## config.mk

```make
export PLATFORM = asap7
export DESIGN_NAME = uart_tx_serializer
export DESIGN_NICKNAME = d
export VERILOG_FILES = /design/src/rtl/uart_tx_serializer.sv
export SDC_FILE = /design/constraint.sdc
export NUM_CORES = 1
export LEC_CHECK = 0
export ABC_AREA = 1
export BUFFER_PORTS_ARGS = -buffer_cell BUFx2_ASAP7_75t_R
export CAP_MARGIN = 20
export CORE_UTILIZATION = 60
export CORNER = TC
export CTS_CLUSTER_SIZE = 28
export DETAILED_ROUTE_END_ITERATION = 10
export PLACE_DENSITY = 0.83
export RECOVER_POWER = 50
export REMOVE_ABC_BUFFERS = 1
export SKIP_LAST_GASP = 1
export SYNTH_ARGS = -nofsm -noshare
export SYNTH_HDL_FRONTEND = slang
export SYNTH_SLANG_ARGS = --single-unit
export TNS_END_PERCENT = 20
```

## constraint.sdc

```tcl
# times in ps, capacitances in fF
create_clock -name clock -period 340 [get_ports clock]
set_input_delay 0 -clock clock [delete_from_list [all_inputs] [get_ports clock]]
set_output_delay 0 -clock clock [all_outputs]
set_load 1 [all_outputs]
```

## src/rtl/uart_tx_serializer.sv

```systemverilog
// ---------------------------------------------------------------------------
// uart_tx_serializer
//
// Byte-wide UART transmitter. A byte is captured into a one-byte holding
// register by the load strobe and, once started by tx_enable, is sent on
// tx_out as an 8N1 frame: start bit (0), eight data bits LSB first, and a
// stop bit (1). Each bit lasts CLKS_PER_BIT system clocks. The holding
// register stays occupied until the stop bit has finished.
//
// Optional feature (compile-time macro UART_TX_PARITY_EN):
//   When defined, an even-parity bit (XOR of the eight data bits) is
//   inserted between the last data bit and the stop bit, giving 8E1.
//   When undefined, no parity state or parity logic exists.
//
// Upstream handshake (ld_tx_data / tx_empty):
//   A load is accepted on a rising clock edge where ld_tx_data=1 and
//   tx_empty=1; tx_empty reads 0 from the next cycle. A load presented while
//   tx_empty=0 is dropped and tx_overrun pulses for exactly the next cycle.
//   tx_enable only matters in IDLE with a byte held; it has no effect once a
//   frame is on the line.
//
// Parameters:
//   CLKS_PER_BIT  system clocks per UART bit (>= 2)
//   CNT_W         baud counter width (2**CNT_W >= CLKS_PER_BIT)
//
// Ports:
//   clock        system clock, rising edge
//   reset        asynchronous active-high reset
//   ld_tx_data   load strobe for tx_data
//   tx_data      byte to transmit
//   tx_enable    start request, sampled in IDLE only
//   tx_out       serial line, idles high (registered)
//   tx_empty     holding register free
//   tx_busy      a frame is on the line
//   tx_done      one-cycle pulse after the stop bit completes
//   tx_overrun   one-cycle pulse after a rejected load
// ---------------------------------------------------------------------------
module uart_tx_serializer #(
   parameter int CLKS_PER_BIT = 16,
   parameter int CNT_W        = 16
) (
   input  logic       clock,
   input  logic       reset,
   input  logic       ld_tx_data,
   input  logic [7:0] tx_data,
   input  logic       tx_enable,
   output logic       tx_out,
   output logic       tx_empty,
   output logic       tx_busy,
   output logic       tx_done,
   output logic       tx_overrun
);

`ifdef UART_TX_PARITY_EN
   typedef enum logic [2:0] {
      IDLE   = 3'd0,
      START  = 3'd1,
      DATA   = 3'd2,
      PARITY = 3'd3,
      STOP   = 3'd4
   } state_t;
`else
   typedef enum logic [1:0] {
      IDLE  = 2'd0,
      START = 2'd1,
      DATA  = 2'd2,
      STOP  = 2'd3
   } state_t;
`endif

   localparam logic [CNT_W-1:0] LAST_CNT = CNT_W'(CLKS_PER_BIT - 1);

   state_t           state, state_nxt;
   logic [CNT_W-1:0] cnt, cnt_nxt;
   logic [2:0]       idx, idx_nxt;
   logic [7:0]       hold, hold_nxt;
   logic             tx_out_nxt;
   logic             empty_nxt;
   logic             done_nxt;
   logic             overrun_nxt;
   logic             bit_end;
   logic [2:0]       idx_inc;

   // State register. tx_out is registered so the line never glitches and
   // returns high the instant reset is asserted.
   always_ff @(posedge clock or posedge reset) begin
      if (reset) begin
         state      <= IDLE;
         cnt        <= '0;
         idx        <= '0;
         hold       <= '0;
         tx_out     <= 1'b1;
         tx_empty   <= 1'b1;
         tx_done    <= 1'b0;
         tx_overrun <= 1'b0;
      end else begin
         state      <= state_nxt;
         cnt        <= cnt_nxt;
         idx        <= idx_nxt;
         hold       <= hold_nxt;
         tx_out     <= tx_out_nxt;
         tx_empty   <= empty_nxt;
         tx_done    <= done_nxt;
         tx_overrun <= overrun_nxt;
      end
   end

   assign tx_busy = (state != IDLE);
   assign bit_end = (cnt == LAST_CNT);
   assign idx_inc = idx + 3'd1;

   always_comb begin
      state_nxt   = state;
      cnt_nxt     = cnt;
      idx_nxt     = idx;
      hold_nxt    = hold;
      tx_out_nxt  = tx_out;
      empty_nxt   = tx_empty;
      done_nxt    = 1'b0;
      overrun_nxt = 1'b0;

      // Load side. The register only accepts while empty, and it is only
      // emptied by stop-bit completion below, so a frame's byte can never
      // be overwritten while it is on the line.
      if (ld_tx_data) begin
         if (tx_empty) begin
            hold_nxt  = tx_data;
            empty_nxt = 1'b0;
         end else begin
            overrun_nxt = 1'b1;
         end
      end

      case (state)
         IDLE: begin
            cnt_nxt    = '0;
            idx_nxt    = '0;
            tx_out_nxt = 1'b1;
            if (tx_enable && !tx_empty) begin
               state_nxt  = START;
               tx_out_nxt = 1'b0;
            end
         end

         START: begin
            cnt_nxt = bit_end ? '0 : cnt + CNT_W'(1);
            if (bit_end) begin
               state_nxt  = DATA;
               idx_nxt    = '0;
               tx_out_nxt = hold[0];
            end
         end

         DATA: begin
            cnt_nxt = bit_end ? '0 : cnt + CNT_W'(1);
            if (bit_end) begin
               idx_nxt = idx_inc;
               if (idx == 3'd7) begin
`ifdef UART_TX_PARITY_EN
                  state_nxt  = PARITY;
                  tx_out_nxt = ^hold;
`else
                  state_nxt  = STOP;
                  tx_out_nxt = 1'b1;
`endif
               end else begin
                  tx_out_nxt = hold[idx_inc];
               end
            end
         end

`ifdef UART_TX_PARITY_EN
         PARITY: begin
            cnt_nxt = bit_end ? '0 : cnt + CNT_W'(1);
            if (bit_end) begin
               state_nxt  = STOP;
               tx_out_nxt = 1'b1;
            end
         end
`endif

         STOP: begin
            cnt_nxt = bit_end ? '0 : cnt + CNT_W'(1);
            if (bit_end) begin
               state_nxt  = IDLE;
               tx_out_nxt = 1'b1;
               // Release the holding register; a load arriving on this
               // same edge already saw tx_empty=0 and was rejected above.
               empty_nxt  = 1'b1;
               done_nxt   = 1'b1;
            end
         end

         default: begin
            state_nxt  = IDLE;
            cnt_nxt    = '0;
            tx_out_nxt = 1'b1;
         end
      endcase
   end

endmodule

```

# --- Word-level counts from Yosys, hierarchy flattened ---
# Cells that the tools add are included.
word_totals:
  regBits: 33
  output_inout_bits: 5
classes:
  addsub: 2
  magnitude_cmp: 1
  eq_ne: 10
  muxes: 26
  n_reduce_logical: 10
op_table:
  columns: ["operator", "count"]
  rows:
  - ["16-bit case mux with 2 select lines", 1]
  - ["16-bit by 1-bit adder with 16-bit output (second input constant)", 1]
  - ["16-bit by 4-bit equality test with 1-bit output (second input constant)", 1]
  - ["16-bit 2-to-1 mux", 1]
  - ["1-bit 2-to-1 mux", 13]
  - ["2-bit 2-to-1 mux", 5]
  - ["2-bit inequality test (second input constant)", 5]
  - ["3-bit case mux with 3 select lines", 1]
  - ["2-bit case mux with 4 select lines", 1]
  - ["3-bit 2-to-1 mux", 2]
  - ["3-bit AND reduction", 2]
  - ["5-bit AND reduction", 1]
  - ["2-bit equality test (second input constant)", 2]
  - ["3-bit by 4-bit less-than comparator with 1-bit output (second input constant)", 1]
  - ["1-bit case mux with 4 select lines", 1]
  - ["3-bit by 1-bit adder with 3-bit output (second input constant)", 1]
  - ["1-bit binary-select mux with 3-bit select", 1]
  - ["3-bit equality test (second input constant)", 1]
  - ["3-bit nonzero test", 1]
  - ["3-bit OR reduction", 1]
  - ["2-bit by 1-bit equality test with 1-bit output (second input constant)", 1]
  - ["2-bit logical NOT", 1]
  - ["2-bit AND reduction", 1]
  - ["2-bit nonzero test", 1]
  - ["2 further kinds", 2]

# --- Depth between registers and ports, before layout ---
# Gate-level depths: netlist (run 1).
depth:
  ltp_word: 6
  depth_mapped: 8
  ltp_nobuf: 7

# --- Worst setup path after synthesis (run 1) ---
# No wires, ideal clock.
synth_timing:
  kind: "register to register"
  from: "reg cnt[0]"
  to: "reg idx[0]"
  setup_ps: 24.7
  t_arrival_ps: 226.3
  required_time_ps: 315.3
  path_slack_ps: 89.0
  path_stages_with_launch: 8
  path_cell_list: "DFFASRHQNx1 > NOR2x2 > AND2x2 > NAND2x1 > OAI21x1 > NAND2x2 > NAND2x1 > NAND2x1"
synth_via:
  elab_chain_cells: 3
synth_lines:
  columns: ["item", "line", "text"]
  rows:
  - ["start, declared", "74", "logic [CNT_W-1:0] cnt, cnt_nxt;"]
  - ["start signal, assigned", "98", "cnt <= cnt_nxt;"]
  - ["16-bit by 4-bit equality test with 1-bit output *", "109", "assign bit_end = (cnt == LAST_CNT);"]
  - ["2-bit inequality test (no line)", null, null]
  - ["3-bit AND reduction (no line) *", null, null]
  - ["end signal, assigned", "99", "idx <= idx_nxt;"]
  - ["end, declared", "75", "logic [2:0] idx, idx_nxt;"]
# Mark *: on every way between the ends. The rest lies on a longest branch, timed or not.
# A chain may end at the register's enable or synchronous reset.

# --- Worst setup path after layout (run 1) ---
layout_timing:
  from: "reg cnt[5]"
  to: "reg idx[0]"
# Same word-level chain as after synthesis.

==> key figures, run 1 <==
Floorplan
  • Vertical die dimension: 9.00 um
  • Floorplan core area: roughly 47 sq um
  • Horiz. Die Dim: around 9 um
  • I/O pin count: 17
  • Total die area: between 80 and 90 sq um
  • Starting Density: 0.625
  • Row Count: 25

Power and ir drop
  • Peak supply drop: 1.07 mV
  • Leakage: ~27 nW
  • Pwr Density: 4740 nW/um^2
  • Overall Power: about 0.17 mW

Timing
  • Tmin final: about 270 ps
  • Max Freq: ~3600 MHz
  • Final sum of negative setup slack: 0 ps
  • Transition time of the tightest slew-check pin: 168 ps
  • Slew headroom: 0.475
  • Ratio of final minimum period to clock period: 0.806
  • Max-slew violation count: 0
  • Count of endpoints failing setup in the final report: 0
  • Worst-case clock skew: about 4.8 ps
  • Final number of hold-violating endpoints: 0
  • Unrepaired setup endpoints after global routing: false

Place
  • GP Congestion: about 0.51
  • Half-perimeter wire length after detailed placement: ~350 um
  • Number of buffers added on ports: 16
  • Placed cell areas: 32.9 sq um

Route
  • Via-to-Cell Ratio: about 5.9
  • First DRT Iteration DRCs: 27
  • Routed len/inst: ~1.4 um
  • Drt first pass iters: 2
  • Total via count after detailed routing: between 2,000 and 2,500
  • DRT antenna net count: 0
  • Routed WL: approximately 490 um
  • Post-route DRC: 0

Logic synthesis
  • Seq/Total Area, Yosys: 0.426
  • Share of the synthesized area in the top cell type: 0.426
  • Cells taking the most area after synthesis: DFFASRHQNx1_ASAP7_75t_R (43%), NAND2x1_ASAP7_75t_R (11%), NOR2x1_ASAP7_75t_R (8.9%)
  • Async set-or-reset flop fraction in the synthesized netlist: 1.00
  • Biggest area consumer among synthesized cells: DFFASRHQNx1_ASAP7_75t_R
  • Number of register bits inferred by synthesis: 33
  • Average cell area after synthesis: roughly 0.14 sq um
  • Most instantiated flip-flop cell in the synthesis netlist: DFFASRHQNx1_ASAP7_75t_R
  • YS warnings: 1
  • Number of instances in the synthesized netlist: 213
  • Count of unique library cells instantiated by Yosys: 23
  • Netlist area before placement: around 30 sq um

Setup path
  • Crit-path leading delay family: simple AND/OR/NAND/NOR gates
  • Category of the most critical setup path: flop to flop
  • Critical Path, Cell by Cell: NAND2x2 -> NOR2x1 -> NAND2x1 -> OAI21x1 -> NAND2x2 -> NAND2x1 -> NAND2x1
  • Worst path most repeated cell: NAND2x1_ASAP7_75t_R
  • Slowest stage cell on the critical path: DFFASRHQNx1_ASAP7_75t_R
  • Worst path max stage delay: ~91 ps
  • Endpoint of the most critical register-to-register path: idx[0]$_DFFE_PP0P_
  • Kind of start point of the critical path: flop
  • Logic depth of the worst register-to-register path: 7
  • Reg2Reg Launch Point: cnt[5]$_DFF_PP0_
  • Crit path required time: ~370 ps
  • Highest net fanout along the worst path: 8
  • Register-to-Register Setup Slack: approximately 66 ps
  • Arrival time at the worst endpoint: slightly above 300 ps
  • Buffers & Inverters on Critical Path: 0
  • Endpoint class of the critical path: flop

Cells and area
  • Fraction of final layout cells sized beyond drive strength 1: 0.289
  • Design area: 35.6 sq um
  • Most frequent cells in the layout: BUFx2_ASAP7_75t_R (55), NAND2x1_ASAP7_75t_R (36), DFFASRHQNx1_ASAP7_75t_R (33), TIEHIx1_ASAP7_75t_R (33), NOR2x1_ASAP7_75t_R (30)
  • Leading cell type in the layout, fill and taps excluded: BUFx2_ASAP7_75t_R
  • P&R area growth vs syn: 21.3%
  • Diodes inserted: 0
  • Core Util, Final: 0.758
  • Final nets: around 310

GRT
  • GR Overflow Total: 0
  • M3 capacity usage during global routing: 0.166
  • Top Usage Layer GRT: M2
  • M2 Track Usage GR: 0.191
  • Number of global-route vias before repair: around 1,900
  • Global Route M4 Usage: 0.0289
  • Global router's overall resource usage: 0.0848
  • First-pass GRT wire length: approximately 840 um
  • Maximum number of pins on one net before global-route repair: 20

Clock network
  • Clock Tree Root: BUFx2_ASAP7_75t_R
  • Post-cts resize count: 0
  • Number of hold-repair buffers added at the cts stage: 30
  • Max Root-Sink Buffers: 2
  • Worst-Skew Late Latency: 52 ps
  • Buffer count from post-CTS setup fixing: 0
  • CTS sink cnt: 33
  • Htree depth: 2
  • Number of clock buffers inserted by TritonCTS: 5
  • CTS clk-pin slew, worst paths: roughly 30 ps
  • TritonCTS clock tree: built

Hold path
  • Hold Path Stages: 6
  • Worst Hold Endpoint: tx_out$_DFFE_PP1P_
  • Startpoint of the most critical hold path: tx_enable
  • HP Class: primary input to flop

Run
  • Count of maximum capacitance violations: 0

Outcome
  • Status: finished, final reports clean
-- cell families (layout without fill, tap and decap cells) --
kind of cell | count (synthesis) | count (layout) | share of synthesized area
AOI/OAI and AO/OA | 38 | 38 | 0.141
buffers and inverters | 31 | 80 | 0.0591
DFF | 33 | 33 | 0.426
xor gates and xnor gates | 1 | 1 | 0.00546
and+or+nand+nor | 109 | 109 | 0.367
other | 1 | 33 | 0.00149
-- worst max path at each step --
stage | from | endpoint | slack [ps] | cells past startpoint
2_1_floorplan | cnt[5]$_DFF_PP0_ | idx[0]$_DFFE_PP0P_ | 83 | 7
3_3_place_gp | state[0]$_DFFE_PP0P_ | idx[1]$_DFFE_PP0P_ | 74 | 5
3_5_place_dp | state[0]$_DFFE_PP0P_ | idx[0]$_DFFE_PP0P_ | 67 | 5
4_1_cts | cnt[5]$_DFF_PP0_ | idx[0]$_DFFE_PP0P_ | 67 | 7
5_1_grt | state[0]$_DFFE_PP0P_ | idx[0]$_DFFE_PP0P_ | 58 | 5
6_report | cnt[5]$_DFF_PP0_ | idx[0]$_DFFE_PP0P_ | 66 | 7
-- registers in the layout (all words and copies together), names as in the netlist --
signal	count
state	2
tx_overrun	1
hold	8
tx_out	1
idx	3
tx_empty	1
tx_done	1
cnt	16
-- Yosys cell counts (all sizes together), types with 2 or more instances --
library cell / count
AOI21: 10
AND2: 9
OR3: 2
NAND3: 5
OA21: 8
NOR3: 4
DFFASRHQN: 33
OAI21: 11
BUF: 6
NAND2: 42
INV: 25
AO21: 8
AND4: 5
NOR2: 33
AND3: 9
-- worst min-delay path, delay by kind of cell --
| family | cells | cell delay (ps) |
|---|---|---|
| compound gates | 4 | 53 |
| buf+inv | 2 | 30 |
-- stage by stage --
stage	hold WS, ps	cells	setup WS, ps
global route	9.93	344	57.5
global placement	18.9	306	73.6
CTS	10.0	344	67.0
floorplan	-3.39	239	82.9
finish	12.8	344	66.0
detailed placement	19.7	306	66.6
-- area by class of cell --
class	count	area (sq um)
inverter	25	1.14
multi-input combinational	148	15.1
tap	50	1.46
sequential	33	12.5
clock buffer	8	0.583
tie	33	1.44
fill	257	11.4
timing repair buffer	47	3.43
-- power by group --
part / leakage, nW / internal [mW] / switching (mW)
clock network: 0.546 / 0.0235 / 0.0366
logic: 20.8 / 0.0137 / 0.0118
registers: 5.31 / 0.0804 / 0.00302
-- per-layer routing --
| metal | part of all wire | wire length, um |
|---|---|---|
| M3 | 0.50 | 245 |
| M2 | 0.36 | 177 |
| M4 | 0.11 | 52 |
| M5 | 0.027 | 13 |
| M6 | 0 | 0 |
| M7 | 0 | 0 |
Note: power is estimated with default switching activity, not from simulation.
==> run 2, diff against run 1 <==
CORE_UTILIZATION = 54   (was 60)
PLACE_DENSITY = 0.79   (was 0.83)
clock period = 220 ps   (was 340 ps; I/O delays follow)
==> key figures, run 2 (synthesized netlist as in run 1, its figures left out) <==
Outcome
  • Status: complete, but fails checks (was finished, final reports clean)
  • Violated checks: setup timing

Timing
  • Max-slew violation count: 0 (unchanged)
  • Final sum of negative setup slack: -178 ps (was 0 ps)
  • Transition time of the tightest slew-check pin: 77.8 ps (was 168 ps)
  • Max Freq: 4220 MHz (was 3650 MHz)
  • Ratio of final minimum period to clock period: 1.08 (was 0.806)
  • Slew headroom: 0.757 (was 0.475)
  • Fin Hold WS: 8.53 ps (was 12.8 ps)
  • Post-layout worst setup margin: -16.7 ps (was 66.0 ps)
  • Worst-case clock skew: 4.49 ps (was 4.83 ps)
  • Tmin final: 237 ps (was 274 ps)
  • Count of endpoints failing setup in the final report: 15 (was 0)
  • Final number of hold-violating endpoints: 0 (unchanged)
  • Unrepaired setup endpoints after global routing: true (was false)

Route
  • Via-to-Cell Ratio: 5.49 (was 5.87)
  • Routed len/inst: 1.35 um (was 1.42 um)
  • Total via count after detailed routing: 2,145 (was 2,020)
  • Routed WL: 528 um (was 489 um)
  • First DRT Iteration DRCs: 27 (unchanged)
  • Post-route DRC: 0 (unchanged)
  • DRT antenna net count: 0 (unchanged)
  • Drt first pass iters: 3 (was 2)

Run
  • Count of maximum capacitance violations: 0 (unchanged)

Cells and area
  • Diodes inserted: 0 (unchanged)
  • Most frequent cells in the layout: BUFx2_ASAP7_75t_R (56), BUFx3_ASAP7_75t_R (37), NAND2x1_ASAP7_75t_R (35), DFFASRHQNx1_ASAP7_75t_R (33), TIEHIx1_ASAP7_75t_R (33) (was BUFx2_ASAP7_75t_R (55), NAND2x1_ASAP7_75t_R (36), DFFASRHQNx1_ASAP7_75t_R (33), TIEHIx1_ASAP7_75t_R (33), NOR2x1_ASAP7_75t_R (30))
  • Registers with the most flip-flops: cnt (16), hold (8), idx (3) (unchanged)
  • Register with the most flip-flops: cnt (unchanged)
  • Final cell count without fillers: 391 (was 344)
  • Filler cell count: 275 (was 257)
  • Final nets: 348 (was 305)
  • Total area of sequential cells: 12.5 sq um (unchanged)
  • Number of flip-flops in the largest register: 16 (unchanged)
  • Leading cell type in the layout, fill and taps excluded: BUFx2_ASAP7_75t_R (unchanged)
  • Fraction of final layout cells sized beyond drive strength 1: 0.383 (was 0.289)
  • Multi-input logic area: 15.2 sq um (was 15.1 sq um)
  • P&R area growth vs syn: 35.8% (was 21.3%)

Floorplan
  • Horiz. Die Dim: 9.38 um (was 9.00 um)
  • Row Count: 27 (was 25)
  • Vertical die dimension: 9.38 um (was 9.00 um)
  • Starting Density: 0.549 (was 0.625)
  • Floorplan core area: 53.5 sq um (was 47.0 sq um)
  • I/O pin count: 17 (unchanged)
  • Total die area: 87.9 sq um (was 80.9 sq um)

Clock network
  • Number of clock buffers inserted by TritonCTS: 5 (unchanged)
  • Clock Tree Root: BUFx2_ASAP7_75t_R (unchanged)
  • CTS clk-pin slew, worst paths: 32 ps (was 30 ps)
  • CTS sink cnt: 33 (unchanged)
  • Worst-Skew Late Latency: 52 ps (about the same)
  • TritonCTS clock tree: built (unchanged)
  • Max Root-Sink Buffers: 2 (unchanged)
  • Htree depth: 2 (unchanged)

GRT
  • First-pass GRT wire length: 922 um (was 843 um)
  • GR Overflow Total: 0 (unchanged)
  • Maximum number of pins on one net before global-route repair: 18 (was 20)
  • Global router's overall resource usage: 0.0828 (was 0.0848)
  • Number of global-route vias before repair: 2,103 (was 1,944)

Setup path
  • Endpoint class of the critical path: flop (unchanged)
  • Kind of start point of the critical path: flop (unchanged)
  • Arrival time at the worst endpoint: 271 ps (was 308 ps)
  • Register-to-Register Setup Slack: -17 ps (was 66 ps)
  • Category of the most critical setup path: flop to flop (unchanged)
  • Highest net fanout along the worst path: 4 (was 8)
  • Crit path required time: 254 ps (was 374 ps)

Place
  • GP Congestion: 0.535 (was 0.506)
  • Number of buffers added on ports: 16 (unchanged)
  • Worst Setup Slack post-DPL: -19.2 ps (was 66.6 ps)
  • Half-perimeter wire length after detailed placement: 400 um (was 353 um)
  • Cell count after placement: 348 (was 306)

Power and ir drop
  • Pwr Density: 6800 nW/um^2 (was 4740 nW/um^2)
  • Overall Power: 0.271 mW (was 0.169 mW)
  • Leakage: 36.1 nW (was 26.7 nW)
  • Peak supply drop: 2.84 mV (was 1.07 mV)

Hold path
  • HP Class: primary input to async pin (was primary input to flop)
-- run 2: cell count changes in the layout (fill, tap and decap cells not counted), sizes merged --
| cell | change |
|---|---|
| INV | +1 |
| BUF | +42 |
-- run 2: timing repair --
action                     CTS  global route
setup endpoints to repair   18            19
resized for setup            3             0
hold endpoints to repair    21             0
hold buffers                32             0
pin swaps                   10             4
setup buffers                3             0
-- run 2: where the power goes --
| group | switching, mW | internal [mW] | total, mW |
|---|---|---|---|
| clock network | 0.0602 | 0.0445 | 0.105 |
| registers | 0.00470 | 0.124 | 0.129 |
| logic | 0.0179 | 0.0199 | 0.0378 |
-- run 2: path summary, 6_finish.rpt --
path,from,endpoint,cells past startpoint
max,cnt[1]$_DFF_PP0_,cnt[7]$_DFF_PP0_,6
min,reset,tx_empty$_DFF_PP1_,5
max reg2reg,cnt[1]$_DFF_PP0_,cnt[7]$_DFF_PP0_,6
min reg2reg,tx_out$_DFFE_PP1P_,tx_out$_DFFE_PP1P_,3
max in group asynchronous,reset,cnt[12]$_DFF_PP0_,6
min in group clock,tx_enable,tx_out$_DFFE_PP1P_,6
-- run 2: routing by layer --
layer  wire length [um]  share of wire  global-route usage  up-vias
M7                    0              0                   0        -
M6                    0              0                   0        0
M5                   13          0.025              0.0270        0
M4                   45          0.085              0.0183       10
M3                  264           0.50               0.171      102
M2                  205           0.39               0.186     1145
M1                    -              -                   -      888
-- run 2: final cells by class --
type / instances / area share
inverter: 25 / 0.0289
tap: 54 / 0.0395
sequential: 33 / 0.314
clock inverter: 1 / 0.00183
tie: 33 / 0.0362
multi-input combinational: 148 / 0.381
timing repair buffer: 90 / 0.183
clock buffer: 7 / 0.0154
-- run 2: through the flow --
step	util	cell area, sq um
2_1_floorplan	-	30.2
6_report	0.745	39.9
5_1_grt	0.745	39.9
3_3_place_gp	0.682	36.5
4_1_cts	0.746	39.9
3_5_place_dp	0.682	36.5
-- run 2: critical path: stages (launching register included) --
cell	delay, ps
DFFASRHQNx1_ASAP7_75t_R	77
NOR2x2_ASAP7_75t_R	25
NAND2x2_ASAP7_75t_R	20
NOR2x2_ASAP7_75t_R	19
AND2x2_ASAP7_75t_R	31
NAND2x2_ASAP7_75t_R	18
AND3x1_ASAP7_75t_R	27
==> run 3, diff against run 2 <==
RECOVER_POWER = unset   (was 50)
==> key figures, run 3 (synthesized netlist as in run 1, its figures left out) <==
Outcome
  • Status: complete, but fails checks (unchanged)
  • Violated checks: setup timing (unchanged)

Place
  • Worst Setup Slack post-DPL: -19.2 ps (unchanged)
  • Number of buffers added on ports: 16 (unchanged)
  • GP Congestion: 0.535 (unchanged)
  • Placed cell areas: 36.5 sq um (unchanged)
  • Half-perimeter wire length after detailed placement: 400 um (unchanged)

Cells and area
  • Core Util, Final: 0.746 (was 0.745)
  • Most frequent cells in the layout: BUFx2_ASAP7_75t_R (54), BUFx3_ASAP7_75t_R (39), NAND2x1_ASAP7_75t_R (35), DFFASRHQNx1_ASAP7_75t_R (33), TIEHIx1_ASAP7_75t_R (33) (was BUFx2_ASAP7_75t_R (56), BUFx3_ASAP7_75t_R (37), NAND2x1_ASAP7_75t_R (35), DFFASRHQNx1_ASAP7_75t_R (33), TIEHIx1_ASAP7_75t_R (33))
  • Fraction of final layout cells sized beyond drive strength 1: 0.383 (unchanged)
  • Design area: 39.9 sq um (about the same)
  • Diodes inserted: 0 (unchanged)
  • Registers with the most flip-flops: cnt (16), hold (8), idx (3) (unchanged)
  • Filler cell count: 277 (was 275)
  • Number of flip-flops in the largest register: 16 (unchanged)
  • Register with the most flip-flops: cnt (unchanged)
  • P&R area growth vs syn: 35.9% (was 35.8%)
  • Leading cell type in the layout, fill and taps excluded: BUFx2_ASAP7_75t_R (unchanged)
  • Final nets: 348 (unchanged)

Clock network
  • CTS sink cnt: 33 (unchanged)
  • Number of clock buffers inserted by TritonCTS: 5 (unchanged)
  • Max Root-Sink Buffers: 2 (unchanged)
  • Worst-Skew Late Latency: 52 ps (about the same)
  • TritonCTS clock tree: built (unchanged)
  • Clock Tree Root: BUFx2_ASAP7_75t_R (unchanged)
  • CTS clk-pin slew, worst paths: 32 ps (about the same)
  • Htree depth: 2 (unchanged)

GRT
  • Global router's overall resource usage: 0.0828 (unchanged)
  • First-pass GRT wire length: 922 um (unchanged)
  • GR Overflow Total: 0 (unchanged)
  • Number of global-route vias before repair: 2,103 (unchanged)
  • Maximum number of pins on one net before global-route repair: 18 (unchanged)

Setup path
  • Arrival time at the worst endpoint: 271 ps (about the same)
  • Category of the most critical setup path: flop to flop (unchanged)
  • Register-to-Register Setup Slack: -17 ps (about the same)
  • Endpoint of the most critical register-to-register path: cnt[7]$_DFF_PP0_ (unchanged)
  • Endpoint class of the critical path: flop (unchanged)
  • Reg2Reg Launch Point: cnt[1]$_DFF_PP0_ (unchanged)
  • Highest net fanout along the worst path: 4 (unchanged)
  • Logic depth of the worst register-to-register path: 6 (unchanged)
  • Kind of start point of the critical path: flop (unchanged)
  • Crit path required time: 254 ps (about the same)

Timing
  • Unrepaired setup endpoints after global routing: true (unchanged)
  • Slew headroom: 0.759 (was 0.757)
  • Ratio of final minimum period to clock period: 1.08 (unchanged)
  • Tmin final: 237 ps (unchanged)
  • Max Freq: 4220 MHz (unchanged)
  • Fin Hold WS: 9.17 ps (was 8.53 ps)
  • Transition time of the tightest slew-check pin: 77.1 ps (was 77.8 ps)
  • Post-layout worst setup margin: -16.7 ps (unchanged)
  • Max-slew violation count: 0 (unchanged)
  • Final number of hold-violating endpoints: 0 (unchanged)
  • Worst-case clock skew: 4.49 ps (about the same)
  • Count of endpoints failing setup in the final report: 15 (unchanged)

Power and ir drop
  • Share of power burned in the clock network: 0.386 (about the same)
  • Internal power: 0.189 mW (about the same)
  • Pwr Density: 6800 nW/um^2 (about the same)
  • Relative contribution of sequential cells to total power: 0.474 (was 0.475)
  • Gate power share: 0.140 (was 0.139)
  • Switching power of the nets: 0.0828 mW (about the same)
  • Leakage: 36.1 nW (about the same)
  • Peak supply drop: 2.85 mV (was 2.84 mV)
  • Switch share: 0.305 (about the same)
  • Overall Power: 0.272 mW (was 0.271 mW)

Hold path
  • HP Class: primary input to async pin (unchanged)

Route
  • Routed WL: 527 um (was 528 um)
  • Routed len/inst: 1.35 um (about the same)
  • Total via count after detailed routing: 2,137 (was 2,145)
  • DRT antenna net count: 0 (unchanged)
  • First DRT Iteration DRCs: 27 (unchanged)
  • Via-to-Cell Ratio: 5.47 (was 5.49)
  • Post-route DRC: 0 (unchanged)
  • Drt first pass iters: 3 (unchanged)

Run
  • Count of maximum capacitance violations: 0 (unchanged)

Floorplan
  • Row Count: 27 (unchanged)
  • Vertical die dimension: 9.38 um (unchanged)
  • Total die area: 87.9 sq um (unchanged)
  • Floorplan core area: 53.5 sq um (unchanged)
  • Starting Density: 0.549 (unchanged)
  • I/O pin count: 17 (unchanged)
  • Horiz. Die Dim: 9.38 um (unchanged)
[run 3: cell types whose count changed in the layout (fill, tap and decap cells not counted)]
cell | before | now
BUFx3_ASAP7_75t_R | 37 | 39
BUFx2_ASAP7_75t_R | 56 | 54
[run 3: critical path: stages (launching register included)]
cell	delay [ps]
DFFASRHQNx1_ASAP7_75t_R	77
NOR2x2_ASAP7_75t_R	25
NAND2x2_ASAP7_75t_R	20
NOR2x2_ASAP7_75t_R	19
AND2x2_ASAP7_75t_R	31
NAND2x2_ASAP7_75t_R	18
AND3x1_ASAP7_75t_R	27
[run 3: metrics by stage]
| stage | TNS, ps | instances |
|---|---|---|
| 4_1_cts | -183 | 391 |
| 6_report | -178 | 391 |
| 5_1_grt | -328 | 391 |
| 3_5_place_dp | -177 | 348 |
| 2_1_floorplan | -332 | 239 |
| 3_3_place_gp | -140 | 348 |
[run 3: routing by layer]
layer	vias up	wire length [um]	GRT usage	share of wire
M1	888	-	-	-
M2	1140	205	0.186	0.39
M3	99	263	0.171	0.50
M4	10	45	0.0183	0.085
M5	0	13	0.0270	0.025
M6	0	0	0	0
M7	-	0	0	0
[run 3: power groups by stage]
stage               registers (mW)  clock network (mW)  logic [mW]
floorplan                    0.132                   0      0.0212
global placement             0.133                   0      0.0282
detailed placement           0.133                   0      0.0285
CTS                          0.129               0.104      0.0376
global route                 0.129               0.111      0.0404
finish                       0.129               0.105      0.0380
[run 3: how the worst max path moves through the flow]
stage                           startpoint            endpoint  slack (ps)  cells past startpoint
final                     cnt[1]$_DFF_PP0_    cnt[7]$_DFF_PP0_         -17                      6
after global routing      cnt[1]$_DFF_PP0_  idx[2]$_DFFE_PP0P_         -24                      7
after CTS                 cnt[1]$_DFF_PP0_  idx[2]$_DFFE_PP0P_         -16                      7
after detailed placement  cnt[0]$_DFF_PP0_  idx[2]$_DFFE_PP0P_         -19                      7
after global placement    cnt[0]$_DFF_PP0_    cnt[4]$_DFF_PP0_         -14                      7
after floorplan           cnt[5]$_DFF_PP0_  idx[0]$_DFFE_PP0P_         -37                      7
[run 3: final cells by class]
class                   count  area [sq um]  share of cell area
multi-input cells         148          15.2               0.381
flip-flops and latches     33          12.5               0.313
repair buffers             90          7.35               0.184
well taps                  54          1.57              0.0394
tie cells                  33          1.44              0.0362
inverters                  25          1.15              0.0289
clock buffers               7         0.612              0.0153
clock inverters             1        0.0729             0.00183
[run 3: repair_timing]
item	CTS	global route
gates resized for setup	3	0
endpoints found under the setup margin	18	19
pin swaps	10	4
setup buffers	3	0
hold endpoints to repair	21	0
hold buffers	32	0
